**config.mk**
```make
export PLATFORM = asap7
export DESIGN_NAME = mem_port_arbiter
export DESIGN_NICKNAME = d
export VERILOG_FILES = /design/src/rtl/mem_port_arbiter.sv
export SDC_FILE = /design/constraint.sdc
export NUM_CORES = 1
export LEC_CHECK = 0
export ABC_AREA = 1
export BUFFER_PORTS_ARGS = -buffer_cell BUFx2_ASAP7_75t_R
export CORE_UTILIZATION = 45
export CORNER = TC
export DETAILED_ROUTE_END_ITERATION = 8
export PLACE_DENSITY = 0.73
export SLEW_MARGIN = 10
export SYNTH_ARGS = -nofsm -noshare
export SYNTH_HDL_FRONTEND = slang
export SYNTH_SLANG_ARGS = --single-unit
```
**constraint.sdc**
```tcl
# times in ps, capacitances in fF
create_clock -name clk -period 390 [get_ports clk]
set_clock_uncertainty 5 [all_clocks]
set_input_delay 19.5 -clock clk [delete_from_list [all_inputs] [get_ports clk]]
set_output_delay 19.5 -clock clk [all_outputs]
set_load 1 [all_outputs]
```
**src/rtl/mem_port_arbiter.sv**
```systemverilog
// Round-robin arbiter sharing one external RAM port between the I-side cache refill
// (BURST_LEN-word line bursts) and the D-side single-word load/store path.
module mem_port_arbiter #(
    parameter int ADDR_W    = 32,
    parameter int WORD_W    = 32,
    parameter int BURST_LEN = 4
) (
    input  logic              clk,
    input  logic              rst,
    input  logic              i_req,
    input  logic [ADDR_W-1:0] i_addr,
    output logic [WORD_W-1:0] i_word,
    output logic              i_word_ready,
    output logic              i_done,
    input  logic              d_req,
    input  logic              d_we,
    input  logic [ADDR_W-1:0] d_addr,
    input  logic [WORD_W-1:0] d_wdata,
    output logic [WORD_W-1:0] d_rdata,
    output logic              d_ready,
    output logic              ram_req,
    output logic              ram_we,
    output logic [ADDR_W-1:0] ram_addr,
    output logic [WORD_W-1:0] ram_wdata,
    input  logic [WORD_W-1:0] ram_rdata,
    input  logic              ram_ack
);

    localparam int BYTES_PER_WORD = WORD_W / 8;
    localparam int LINE_OFF       = $clog2(BURST_LEN * BYTES_PER_WORD);
    localparam int WORD_OFF       = $clog2(BYTES_PER_WORD);
    localparam int BEAT_W         = $clog2(BURST_LEN);
    localparam logic [BEAT_W-1:0] LAST_BEAT = BEAT_W'(BURST_LEN - 1);
    localparam logic [ADDR_W-1:0] ADDR_STEP = ADDR_W'(BYTES_PER_WORD);

    typedef enum logic [1:0] {
        IDLE     = 2'd0,
        I_BURST  = 2'd1,
        D_ACCESS = 2'd2
    } state_t;

    // Clear the low 'bits' address bits (line or word alignment).
    function automatic logic [ADDR_W-1:0] align_down(input logic [ADDR_W-1:0] addr,
                                                     input int unsigned bits);
        return (addr >> bits) << bits;
    endfunction

    state_t             state_r;
    state_t             state_s;
    logic [BEAT_W-1:0]  beat_r;
    logic               last_i_r;
    logic               grant_i_s;
    logic               grant_d_s;
    logic               i_live_s;
    logic               d_live_s;
    logic               last_beat_s;

    logic [WORD_W-1:0]  i_word_r;
    logic               i_word_ready_r;
    logic               i_done_r;
    logic [WORD_W-1:0]  d_rdata_r;
    logic               d_ready_r;
    logic               ram_req_r;
    logic               ram_we_r;
    logic [ADDR_W-1:0]  ram_addr_r;
    logic [WORD_W-1:0]  ram_wdata_r;

    // The requester completing this cycle is masked so a held request is not regranted.
    assign i_live_s    = i_req & ~i_done_r;
    assign d_live_s    = d_req & ~d_ready_r;
    assign last_beat_s = (beat_r == LAST_BEAT);

    // Next-state and grant decision.
    always_comb begin
        state_s   = state_r;
        grant_i_s = 1'b0;
        grant_d_s = 1'b0;
        case (state_r)
            IDLE: begin
                if (i_live_s && (!d_live_s || !last_i_r)) begin
                    state_s   = I_BURST;
                    grant_i_s = 1'b1;
                end else if (d_live_s) begin
                    state_s   = D_ACCESS;
                    grant_d_s = 1'b1;
                end else begin
                    state_s = IDLE;
                end
            end
            I_BURST: begin
                if (ram_ack && last_beat_s) begin
                    state_s = IDLE;
                end else begin
                    state_s = I_BURST;
                end
            end
            D_ACCESS: begin
                if (ram_ack) begin
                    state_s = IDLE;
                end else begin
                    state_s = D_ACCESS;
                end
            end
            default: begin
                state_s = IDLE;
            end
        endcase
    end

    // State, beat counter and round-robin history (last_i_r=0 means D was last).
    always_ff @(posedge clk or posedge rst) begin
        if (rst) begin
            state_r  <= IDLE;
            beat_r   <= '0;
            last_i_r <= 1'b0;
        end else begin
            state_r <= state_s;
            if (grant_i_s) begin
                last_i_r <= 1'b1;
                beat_r   <= '0;
            end else if (grant_d_s) begin
                last_i_r <= 1'b0;
            end
            if (state_r == I_BURST && ram_ack) begin
                beat_r <= beat_r + BEAT_W'(1);
            end
        end
    end

    // RAM-side request, address and data, loaded only at grant.
    always_ff @(posedge clk or posedge rst) begin
        if (rst) begin
            ram_req_r   <= 1'b0;
            ram_we_r    <= 1'b0;
            ram_addr_r  <= '0;
            ram_wdata_r <= '0;
        end else begin
            ram_req_r <= (state_s != IDLE);
            case (state_r)
                IDLE: begin
                    if (grant_i_s) begin
                        ram_addr_r <= align_down(i_addr, LINE_OFF);
                        ram_we_r   <= 1'b0;
                    end else if (grant_d_s) begin
                        ram_addr_r  <= align_down(d_addr, WORD_OFF);
                        ram_we_r    <= d_we;
                        ram_wdata_r <= d_wdata;
                    end
                end
                I_BURST: begin
                    if (ram_ack && !last_beat_s) begin
                        ram_addr_r <= ram_addr_r + ADDR_STEP;
                    end
                end
                D_ACCESS: begin
                    if (ram_ack) begin
                        ram_we_r <= 1'b0;
                    end
                end
                default: begin
                    ram_we_r <= 1'b0;
                end
            endcase
        end
    end

    // Requester-side data capture and completion pulses.
    always_ff @(posedge clk or posedge rst) begin
        if (rst) begin
            i_word_r       <= '0;
            i_word_ready_r <= 1'b0;
            i_done_r       <= 1'b0;
            d_rdata_r      <= '0;
            d_ready_r      <= 1'b0;
        end else begin
            i_word_ready_r <= (state_r == I_BURST) && ram_ack;
            i_done_r       <= (state_r == I_BURST) && ram_ack && last_beat_s;
            d_ready_r      <= (state_r == D_ACCESS) && ram_ack;
            if (state_r == I_BURST && ram_ack) begin
                i_word_r <= ram_rdata;
            end
            // Stores complete without disturbing the last load result.
            if (state_r == D_ACCESS && ram_ack && !ram_we_r) begin
                d_rdata_r <= ram_rdata;
            end
        end
    end

    assign i_word       = i_word_r;
    assign i_word_ready = i_word_ready_r;
    assign i_done       = i_done_r;
    assign d_rdata      = d_rdata_r;
    assign d_ready      = d_ready_r;
    assign ram_req      = ram_req_r;
    assign ram_we       = ram_we_r;
    assign ram_addr     = ram_addr_r;
    assign ram_wdata    = ram_wdata_r;

endmodule
```
==> flow_metrics.py, run 1 <==
metrics = {
    "clock_network": {
        "clockRootBuffer": "BUFx4",
        "cts_resized": 0,
        "cts_tree": "done",
        "clk_pin_slew_ps": 18,
        "clock_sinks": 136,
        "cts_htree_levels": 4,
        "clock_latency_ps": 85,
        "cts_buffers": 17,
        "cts.path.max_buffers": 2,
    },
    "status": {
        "status": "finished, final reports clean",
    },
    "timing": {
        "setup_viol": 0,
        "fmax_ghz": 2.66,
        "grt_setup_unrepaired": "no",
        "hold_violations": 0,
        "slew_headroom": 0.221,
        "tns_ps": 0,
        "maxSlewViolCount": 0,
        "hold_slack_ps": 2.42,
        "min_period_over_period": 0.966,
        "worst_pin_slew_ps": 249,
        "min_period_ps": 377,
    },
    "yosys": {
        "synth_ff_type": "DFFASRHQNx1",
        "yosysSeqAreaShare": 0.457,
        "ys_top_cells_by_area": "DFFASRHQNx1, AO21x1, NOR2x1, AOI21x1, INVx1",
        "synth_area_per_cell_um2": 0.129,
        "async_flop_share": 1.00,
        "yosys.area.top_type": "DFFASRHQNx1",
        "ys_seq_elements": 136,
        "syn_inst": 873,
        "synth_top_area_share": 0.457,
        "ys_top_cells_by_count": "INVx1, DFFASRHQNx1, AO21x1",
        "synth_most_common_cell": "INVx1",
        "yosysWarnings": 1,
        "synth_area_um2": 113,
        "ys_types": 27,
    },
    "critical_path": {
        "crit_family": "buffers and inverters",
        "startpoint_type": "register",
        "cp_max_fo": 22,
        "worst-endpoint-required_ps": 450,
        "slowest_stage": "DFFASRHQNx1",
        "crit_buf_inv": 4,
        "crit_cells": 9,
        "critPathArrivalTime_ps": 436,
        "max_stage_delay_ps": 72,
        "r2r_cells": 9,
        "crit_type": "reg -> reg",
        "crit_top_cell": "AOI21x1",
        "end_kind": "register",
        "cp_cell_sequence": "AND2x2 > INVx2 > AOI21x1 > NOR2x2 > BUFx6f > AOI21x1 > BUFx2 > AOI21x1 > BUFx2",
    },
    "die": {
        "die_x_um": 17.8,
        "core-area_um2": 247,
        "dieArea_um2": 318,
        "rows": 58,
        "io_pins": 267,
        "die_h_um": 17.8,
        "initial_core_util": 0.456,
    },
    "worst_hold_path": {
        "hold_path.class": "in -> reg",
        "hold_depth": 7,
    },
    "placed_design": {
        "dp_hpwl_um": 2000,
        "routabilityCongestion": 0.562,
        "port_buffers": 258,
    },
    "flow_run": {
        "cap_violations": 0,
    },
    "grt": {
        "grt_pass1_wl_um": 4910,
        "grt_start_max_net_pins": 68,
        "gr-total-overflow": 0,
        "track_usage": 0.118,
        "grt_pass1_vias": 9936,
    },
    "route": {
        "wl_um": 3210,
        "dr_wl_m3_um": 1560,
        "wire_per_inst_um": 1.84,
        "via_per_inst": 6.22,
        "drc_errors": 0,
        "drt-m2-wl_um": 1080,
        "antenna_left": 0,
        "first_pass_iters": 4,
        "num_vias": 10800,
        "route.m4.wl_um": 435,
        "drt_iter0_markers": 190,
    },
    "finish": {
        "nNetsFinal": 1746,
        "antenna_cells": 0,
        "drive_above_1_share": 0.455,
        "layout-area-overhead-vs-synth_pct": 52.2,
    },
    "power": {
        "ir_worst_vdd_mv": 5.97,
        "p_total_w": 0.00284,
        "p_per_area_nw_per_um2": 16600,
        "p_leak_nw": 122,
    },
}
==> timing repair <==
| action | in CTS | in global routing |
|---|---|---|
| endpoints found under the hold margin | 175 | 31 |
| setup buffers | 0 | 0 |
| hold buffers | 279 | 82 |
==> state kept, by name (all words and copies together) (netlist names) <==
register      flops
ram_wdata        32
ram_req           1
i_done            1
d_ready           1
i_word_ready      1
last_i_r          1
i_word           32
state_r           2
ram_we            1
beat_r            2
ram_addr         30
d_rdata          32
==> where the power goes <==
part / total (W) / internal [W] / switching, W
logic: 0.00158 / 0.000781 / 0.000799
clock network: 0.000426 / 0.000224 / 0.000202
registers: 0.000836 / 0.000688 / 0.000148
==> final cells by class <==
cell class | count | area, µm²
clock buffers | 19 | 3.78
clock inverters | 13 | 2.76
fillers | 1236 | 75.4
inverters | 163 | 7.22
multi-input cells | 523 | 50.2
flip-flops and latches | 136 | 51.6
well taps | 116 | 3.38
tie cells | 138 | 6.04
repair buffers | 633 | 46.6
==> logic make-up after synthesis <==
logic type | synth area share
xor+xnor | 0.00569
other cells | 0.000776
flops | 0.457
buf+inv | 0.0961
compound gates | 0.219
simple gates | 0.221
==> metrics by stage <==
| step | instance area [µm²] | instances | util | setup WS, ps |
|---|---|---|---|---|
| after detailed placement | 139 | 1348 | 0.562 | 43.9 |
| final | 172 | 1741 | 0.695 | 13.4 |
| after global routing | 172 | 1741 | 0.695 | 1.11 |
| after global placement | 139 | 1348 | 0.562 | 48.0 |
| after floorplan | 119 | 1009 | - | 112 |
| after CTS | 166 | 1659 | 0.671 | 24.6 |
==> path summary, 6_finish.rpt <==
kind | endpoint | slack (ps) | from
setup / recovery | ram_addr[19] | 13 | state_r[1]
hold / removal | ram_addr[25] | 2 | i_addr[25]
setup reg to reg | ram_addr[19] | 13 | state_r[1]
hold reg to reg | last_i_r | 55 | last_i_r
max in group asynchronous | d_rdata[31] | 278 | rst
min in group asynchronous | ram_addr[22] | 3 | rst
==> worst min-delay path: cells and delay by family <==
kind,cells,cell delay (ps)
buffers and inverters,4,58
AOI/OAI and AO/OA,3,29
==> per-layer routing <==
metal	track usage	vias up	part of all wire
M7	0	-	0
M6	0	0	0
M5	0.0302	0	0.039
M4	0.0424	144	0.14
M3	0.236	910	0.49
M2	0.271	5676	0.34
M1	-	4098	-
==> cells in the final DEF (no fill, tap or decap), drive strengths merged, types with 2 or more instances in the layout <==
cell type	n
OR3	7
BUF	652
AND2	38
NAND2	53
OAI22	2
TIELO	2
NAND3	6
CKINVDC	6
DFFASRHQN	136
XOR2	4
OA21	24
AOI21	62
AND3	75
AOI22	2
AO21	119
OAI21	32
NOR2	94
TIEHI	136
INV	170
No activity file was read; power rests on OpenSTA's default activity.
==> run 2, diff against run 1 <==
--- a/config.mk
+++ b/config.mk
@@ -10,7 +10,7 @@
 export CORE_UTILIZATION = 45
 export CORNER = TC
 export DETAILED_ROUTE_END_ITERATION = 8
-export PLACE_DENSITY = 0.73
+export PLACE_DENSITY_LB_ADDON = 0.25
 export SLEW_MARGIN = 10
 export SYNTH_ARGS = -nofsm -noshare
 export SYNTH_HDL_FRONTEND = slang
==> run 2 against run 1 <==
Sequential power about the same; first-iteration DRC count decreased by 17%; critical path type unchanged; via count shrank 1.4%; fmax rose by 1.7%; highest routed layer unchanged.
==> flow_metrics.py, run 2 (synthesized netlist as in run 1, its figures left out) <==
metrics = {
    "timing": {
        "worst_pin_slew_ps": 247,
        "fmax_ghz": 2.70,
        "tns_ps": 0,
        "hold_slack_ps": 3.39,
        "min_period_ps": 370,
        "maxSlewViolCount": 0,
        "hold_violations": 0,
        "grt_setup_unrepaired": "no",
        "setup_viol": 0,
        "slew_headroom": 0.229,
        "min_period_over_period": 0.950,
    },
    "placed_design": {
        "port_buffers": 258,
        "dp_hpwl_um": 2030,
        "placed_area_um2": 139,
        "dp.cells": 1349,
        "routabilityCongestion": 0.566,
    },
    "critical_path": {
        "cp_cell_sequence": "AND2x2 > INVx2 > AOI21x1 > NOR2x2 > BUFx6f > AOI21x1 > BUFx2 > AOI21x1 > BUFx2",
        "crit_top_cell": "AOI21x1",
        "worst-endpoint-required_ps": 450,
        "crit_cells": 9,
        "crit_buf_inv": 4,
        "critPathArrivalTime_ps": 430,
        "r2r_cells": 9,
        "end_kind": "register",
        "crit_family": "buffers and inverters",
        "startpoint_type": "register",
        "slowest_stage": "DFFASRHQNx1",
        "crit_type": "reg -> reg",
        "max_stage_delay_ps": 72,
        "cp_max_fo": 24,
    },
    "grt": {
        "grt_pass1_wl_um": 4890,
        "grt_start_max_net_pins": 68,
        "gr-total-overflow": 0,
        "grt_pass1_vias": 9974,
        "track_usage": 0.118,
    },
    "clock_network": {
        "clockRootBuffer": "BUFx4",
        "cts_resized": 0,
        "clock_sinks": 136,
        "cts_buffers": 17,
        "clk_pin_slew_ps": 17,
        "cts.path.max_buffers": 2,
        "cts_setup_buffers": 0,
        "clock_latency_ps": 84,
        "cts_tree": "done",
        "cts_htree_levels": 4,
    },
    "worst_hold_path": {
        "hold_depth": 7,
        "hold_path.class": "in -> reg",
    },
    "die": {
        "io_pins": 267,
        "core-area_um2": 247,
        "dieArea_um2": 318,
        "die_x_um": 17.8,
        "die_h_um": 17.8,
        "rows": 58,
        "initial_core_util": 0.456,
    },
    "finish": {
        "final_util": 0.692,
        "drive_above_1_share": 0.455,
        "antenna_cells": 0,
        "nNetsFinal": 1745,
        "num-fill-cells": 1253,
        "design_area_um2": 171,
        "layout-area-overhead-vs-synth_pct": 51.5,
        "regArea_um2": 51.6,
        "final_common_cell": "BUFx2",
        "final_cells": 1740,
        "layout_common_cells": "BUFx2, INVx1, DFFASRHQNx1, TIEHIx1, AO21x1",
        "multi_input_area_um2": 50.2,
    },
    "power": {
        "p_sw_frac": 0.407,
        "p_per_area_nw_per_um2": 16500,
        "p_leak_nw": 121,
        "p_clk_frac": 0.145,
        "power_frac_comb": 0.559,
        "p_seq_frac": 0.296,
        "intPower_w": 0.00167,
        "switching_power_w": 0.00115,
        "ir_worst_vdd_mv": 7.02,
    },
    "route": {
        "antenna_left": 0,
        "via_per_inst": 6.14,
        "wire_per_inst_um": 1.82,
        "drt_iter0_markers": 157,
        "drc_errors": 0,
        "first_pass_iters": 4,
        "num_vias": 10700,
        "wl_um": 3160,
    },
    "status": {
        "status": "finished, final reports clean",
    },
    "flow_run": {
        "cap_violations": 0,
    },
}
[run 2: changes by cell type in the layout (fill, tap and decap cells not counted), sizes merged]
cell     change
CKINVDC      -2
INV          +3
BUF          -2
[run 2: tightest hold or removal path, delay by kind of cell]
kind | cells | cell delay (ps)
buffers and inverters | 4 | 58
AO/OA/AOI/OAI | 3 | 29
[run 2: layout make-up]
type                            instances  area share
Tap cell                              116      0.0198
Inverter                              163      0.0423
Sequential cell                       136       0.302
Tie cell                              138      0.0353
Multi-Input combinational cell        523       0.294
Clock buffer                           18      0.0201
Timing Repair Buffer                  632       0.272
Clock inverter                         14      0.0143
[run 2: metrics by stage]
stage	power, W	worst slack (ps)
floorplan	0.00183	112
detailed placement	0.00217	35.5
global route	0.00293	4.94
finish	0.00282	19.6
CTS	0.00273	20.8
global placement	0.00215	39.2
[run 2: routing by layer]
layer / GRT usage / wire length, µm / share of wire / vias up
M7: 0 / 0 / 0 / -
M6: 0 / 0 / 0 / 0
M5: 0.0399 / 142 / 0.045 / 0
M4: 0.0397 / 371 / 0.12 / 149
M3: 0.233 / 1540 / 0.49 / 815
M2: 0.267 / 1110 / 0.35 / 5620
M1: - / - / - / 4096
[run 2: path summary, 6_finish.rpt]
| check | endpoint | from | slack, ps |
|---|---|---|---|
| max | ram_addr[26] | state_r[1] | 20 |
| min | ram_addr[17] | i_addr[17] | 3 |
| max reg2reg | ram_addr[26] | state_r[1] | 20 |
| min reg2reg | last_i_r | last_i_r | 55 |
| max in group asynchronous | d_rdata[11] | rst | 261 |
| min in group asynchronous | i_word[3] | rst | 19 |
[run 2: what timing repair did]
action	in CTS	in global routing
endpoints found under the hold margin	184	32
hold buffers	279	80
endpoints found under the setup margin	0	0
[run 2: power groups by stage]
stage / Clock (W) / Combinational [W] / Sequential, W
finish: 0.000410 / 0.00158 / 0.000835
global route: 0.000427 / 0.00166 / 0.000847
CTS: 0.000412 / 0.00148 / 0.000834
detailed placement: 0 / 0.00132 / 0.000843
global placement: 0 / 0.00131 / 0.000839
floorplan: 0 / 0.00101 / 0.000818
==> run 3, diff against run 2 <==
--- a/config.mk
+++ b/config.mk
@@ -9,6 +9,7 @@
 export BUFFER_PORTS_ARGS = -buffer_cell BUFx2_ASAP7_75t_R
 export CORE_UTILIZATION = 45
 export CORNER = TC
+export CTS_BUF_LIST = BUFx4_ASAP7_75t_R BUFx8_ASAP7_75t_R
 export DETAILED_ROUTE_END_ITERATION = 8
 export PLACE_DENSITY_LB_ADDON = 0.25
 export SLEW_MARGIN = 10
==> run 3 against run 2 <==
First-iteration DRC count up 31%; worst setup slack worse by 1.2 ps; final cell count is 2.1% lower; cell area shrank 1.8%; sequential share of layout area rose by 0.56 points; clock power fell by 10%; fmax shrank 0.32%; core utilization shrank 1.3 points; power down 2.6%; non-clock buffer count down 37; routed wire length down 2.0%; critical path type unchanged; critical endpoint is now ram_addr[11]; highest routed layer unchanged.
==> flow_metrics.py, run 3 (synthesized netlist as in run 1, its figures left out) <==
metrics = {
    "power": {
        "switching_power_w": 0.00113,
        "p_seq_frac": 0.303,
        "p_total_w": 0.00275,
        "p_sw_frac": 0.411,
        "ir_worst_vdd_mv": 6.47,
        "p_clk_frac": 0.134,
        "p_leak_nw": 117,
        "power_frac_comb": 0.563,
        "p_per_area_nw_per_um2": 16400,
        "intPower_w": 0.00162,
    },
    "critical_path": {
        "end_kind": "register",
        "crit_family": "buffers and inverters",
        "slowest_stage": "DFFASRHQNx1",
        "crit_top_cell": "AOI21x1",
        "r2r_end": "ram_addr[11]",
        "cp_max_fo": 17,
        "worst-endpoint-required_ps": 444,
        "max_stage_delay_ps": 71,
        "critPathArrivalTime_ps": 426,
        "crit_start": "state_r[1]",
        "timing.rr.start": "state_r[1]",
        "crit_cells": 8,
        "crit_type": "reg -> reg",
        "cp_cell_sequence": "AND2x2 > INVx2 > AOI21x1 > NOR2x2 > BUFx3 > OA21x2 > AOI21x1 > BUFx2",
        "crit_buf_inv": 3,
        "startpoint_type": "register",
        "r2r_cells": 8,
        "crit_end": "ram_addr[11]",
        "reg2reg_slack_ps": 18,
    },
    "flow_run": {
        "cap_violations": 0,
    },
    "die": {
        "dieArea_um2": 318,
        "die_x_um": 17.8,
        "io_pins": 267,
        "core-area_um2": 247,
        "initial_core_util": 0.456,
        "die_h_um": 17.8,
        "rows": 58,
    },
    "clock_network": {
        "clk_pin_slew_ps": 19,
        "cts_htree_levels": 4,
        "clock_latency_ps": 79,
        "clock_sinks": 136,
        "cts_buffers": 17,
        "cts.path.max_buffers": 2,
        "cts_resized": 0,
        "cts_setup_buffers": 0,
        "cts_tree": "done",
        "clockRootBuffer": "BUFx4",
        "cts_hold_buf": 280,
    },
    "timing": {
        "tns_ps": 0,
        "fmax_ghz": 2.69,
        "slew_headroom": 0.213,
        "min_period_over_period": 0.953,
        "worst_pin_slew_ps": 252,
        "hold_violations": 0,
        "maxSlewViolCount": 0,
        "setup_viol": 0,
        "grt_setup_unrepaired": "no",
        "min_period_ps": 372,
        "setup_slack_ps": 18.4,
    },
    "route": {
        "antenna_left": 0,
        "num_vias": 10600,
        "drt_iter0_markers": 205,
        "wire_per_inst_um": 1.82,
        "wl_um": 3100,
        "first_pass_iters": 4,
        "via_per_inst": 6.21,
        "drc_errors": 0,
    },
    "finish": {
        "layout-area-overhead-vs-synth_pct": 48.7,
        "final_common_cell": "BUFx2",
        "regArea_um2": 51.6,
        "layout_common_cells": "BUFx2, INVx1, DFFASRHQNx1, TIEHIx1, AO21x1",
        "multi_input_area_um2": 50.2,
        "num-fill-cells": 1270,
        "drive_above_1_share": 0.442,
        "antenna_cells": 0,
        "final_cells": 1703,
        "nNetsFinal": 1708,
    },
    "grt": {
        "grt_start_max_net_pins": 68,
        "gr-total-overflow": 0,
        "track_usage": 0.116,
        "grt_pass1_vias": 9893,
        "grt_pass1_wl_um": 4810,
    },
    "status": {
        "status": "finished, final reports clean",
    },
    "worst_hold_path": {
        "hold_path.class": "in -> reg",
    },
    "placed_design": {
        "dp_hpwl_um": 2030,
        "routabilityCongestion": 0.566,
        "dp_worst_setup_slack_ps": 35.5,
        "dp.cells": 1349,
        "port_buffers": 258,
    },
}
-- run 3: cell count changes in the layout (fill, tap and decap cells not counted), sizes merged --
cell | previous run | this run
BUF | 650 | 613
-- run 3: per-stage QoR --
step                instance area (µm²)  hold WS (ps)  utilization
global placement                    139          40.4        0.562
global route                        168        -0.262        0.679
CTS                                 165         -24.6        0.667
finish                              168          1.19        0.679
detailed placement                  139          40.8        0.562
floorplan                           119          21.9            -
-- run 3: final cells by class --
cell class	count	share of cell area
Inverter	163	0.0431
Sequential cell	136	0.308
Tap cell	116	0.0202
Tie cell	138	0.0360
Clock buffer	18	0.0179
Multi-Input combinational cell	523	0.300
Timing Repair Buffer	595	0.261
Clock inverter	14	0.0145
-- run 3: per-layer routing --
metal,track usage,wire length [µm],vias up
M7,0,0,-
M6,0,0,0
M5,0.0364,134,0
M4,0.0387,388,152
M3,0.228,1490,816
M2,0.267,1090,5583
M1,-,-,4022
-- run 3: power by group through the flow --
stage,clock network [W],logic (W),registers [W]
final,0.000368,0.00155,0.000833
after global routing,0.000385,0.00163,0.000845
after CTS,0.000371,0.00151,0.000833
after detailed placement,0,0.00132,0.000843
after global placement,0,0.00131,0.000839
after floorplan,0,0.00101,0.000818
-- run 3: worst min-delay path, delay by kind of cell --
family	cells	cell delay [ps]
buffers and inverters	2	33
AND/OR/NAND/NOR	1	29
AO/OA/AOI/OAI	2	19
-- run 3: how the worst min path moves through the flow --
stage / start / to / slack [ps] / depth (start not counted)
2_1_floorplan: i_addr[6] / ram_addr[6] / 22 / 2
3_3_place_gp: ram_rdata[15] / i_word[15] / 40 / 2
3_5_place_dp: i_addr[6] / ram_addr[6] / 41 / 3
4_1_cts: d_addr[30] / ram_addr[30] / -25 / 4
5_1_grt: ram_rdata[18] / d_rdata[18] / -0.3 / 5
6_report: i_addr[24] / ram_addr[24] / 1 / 5
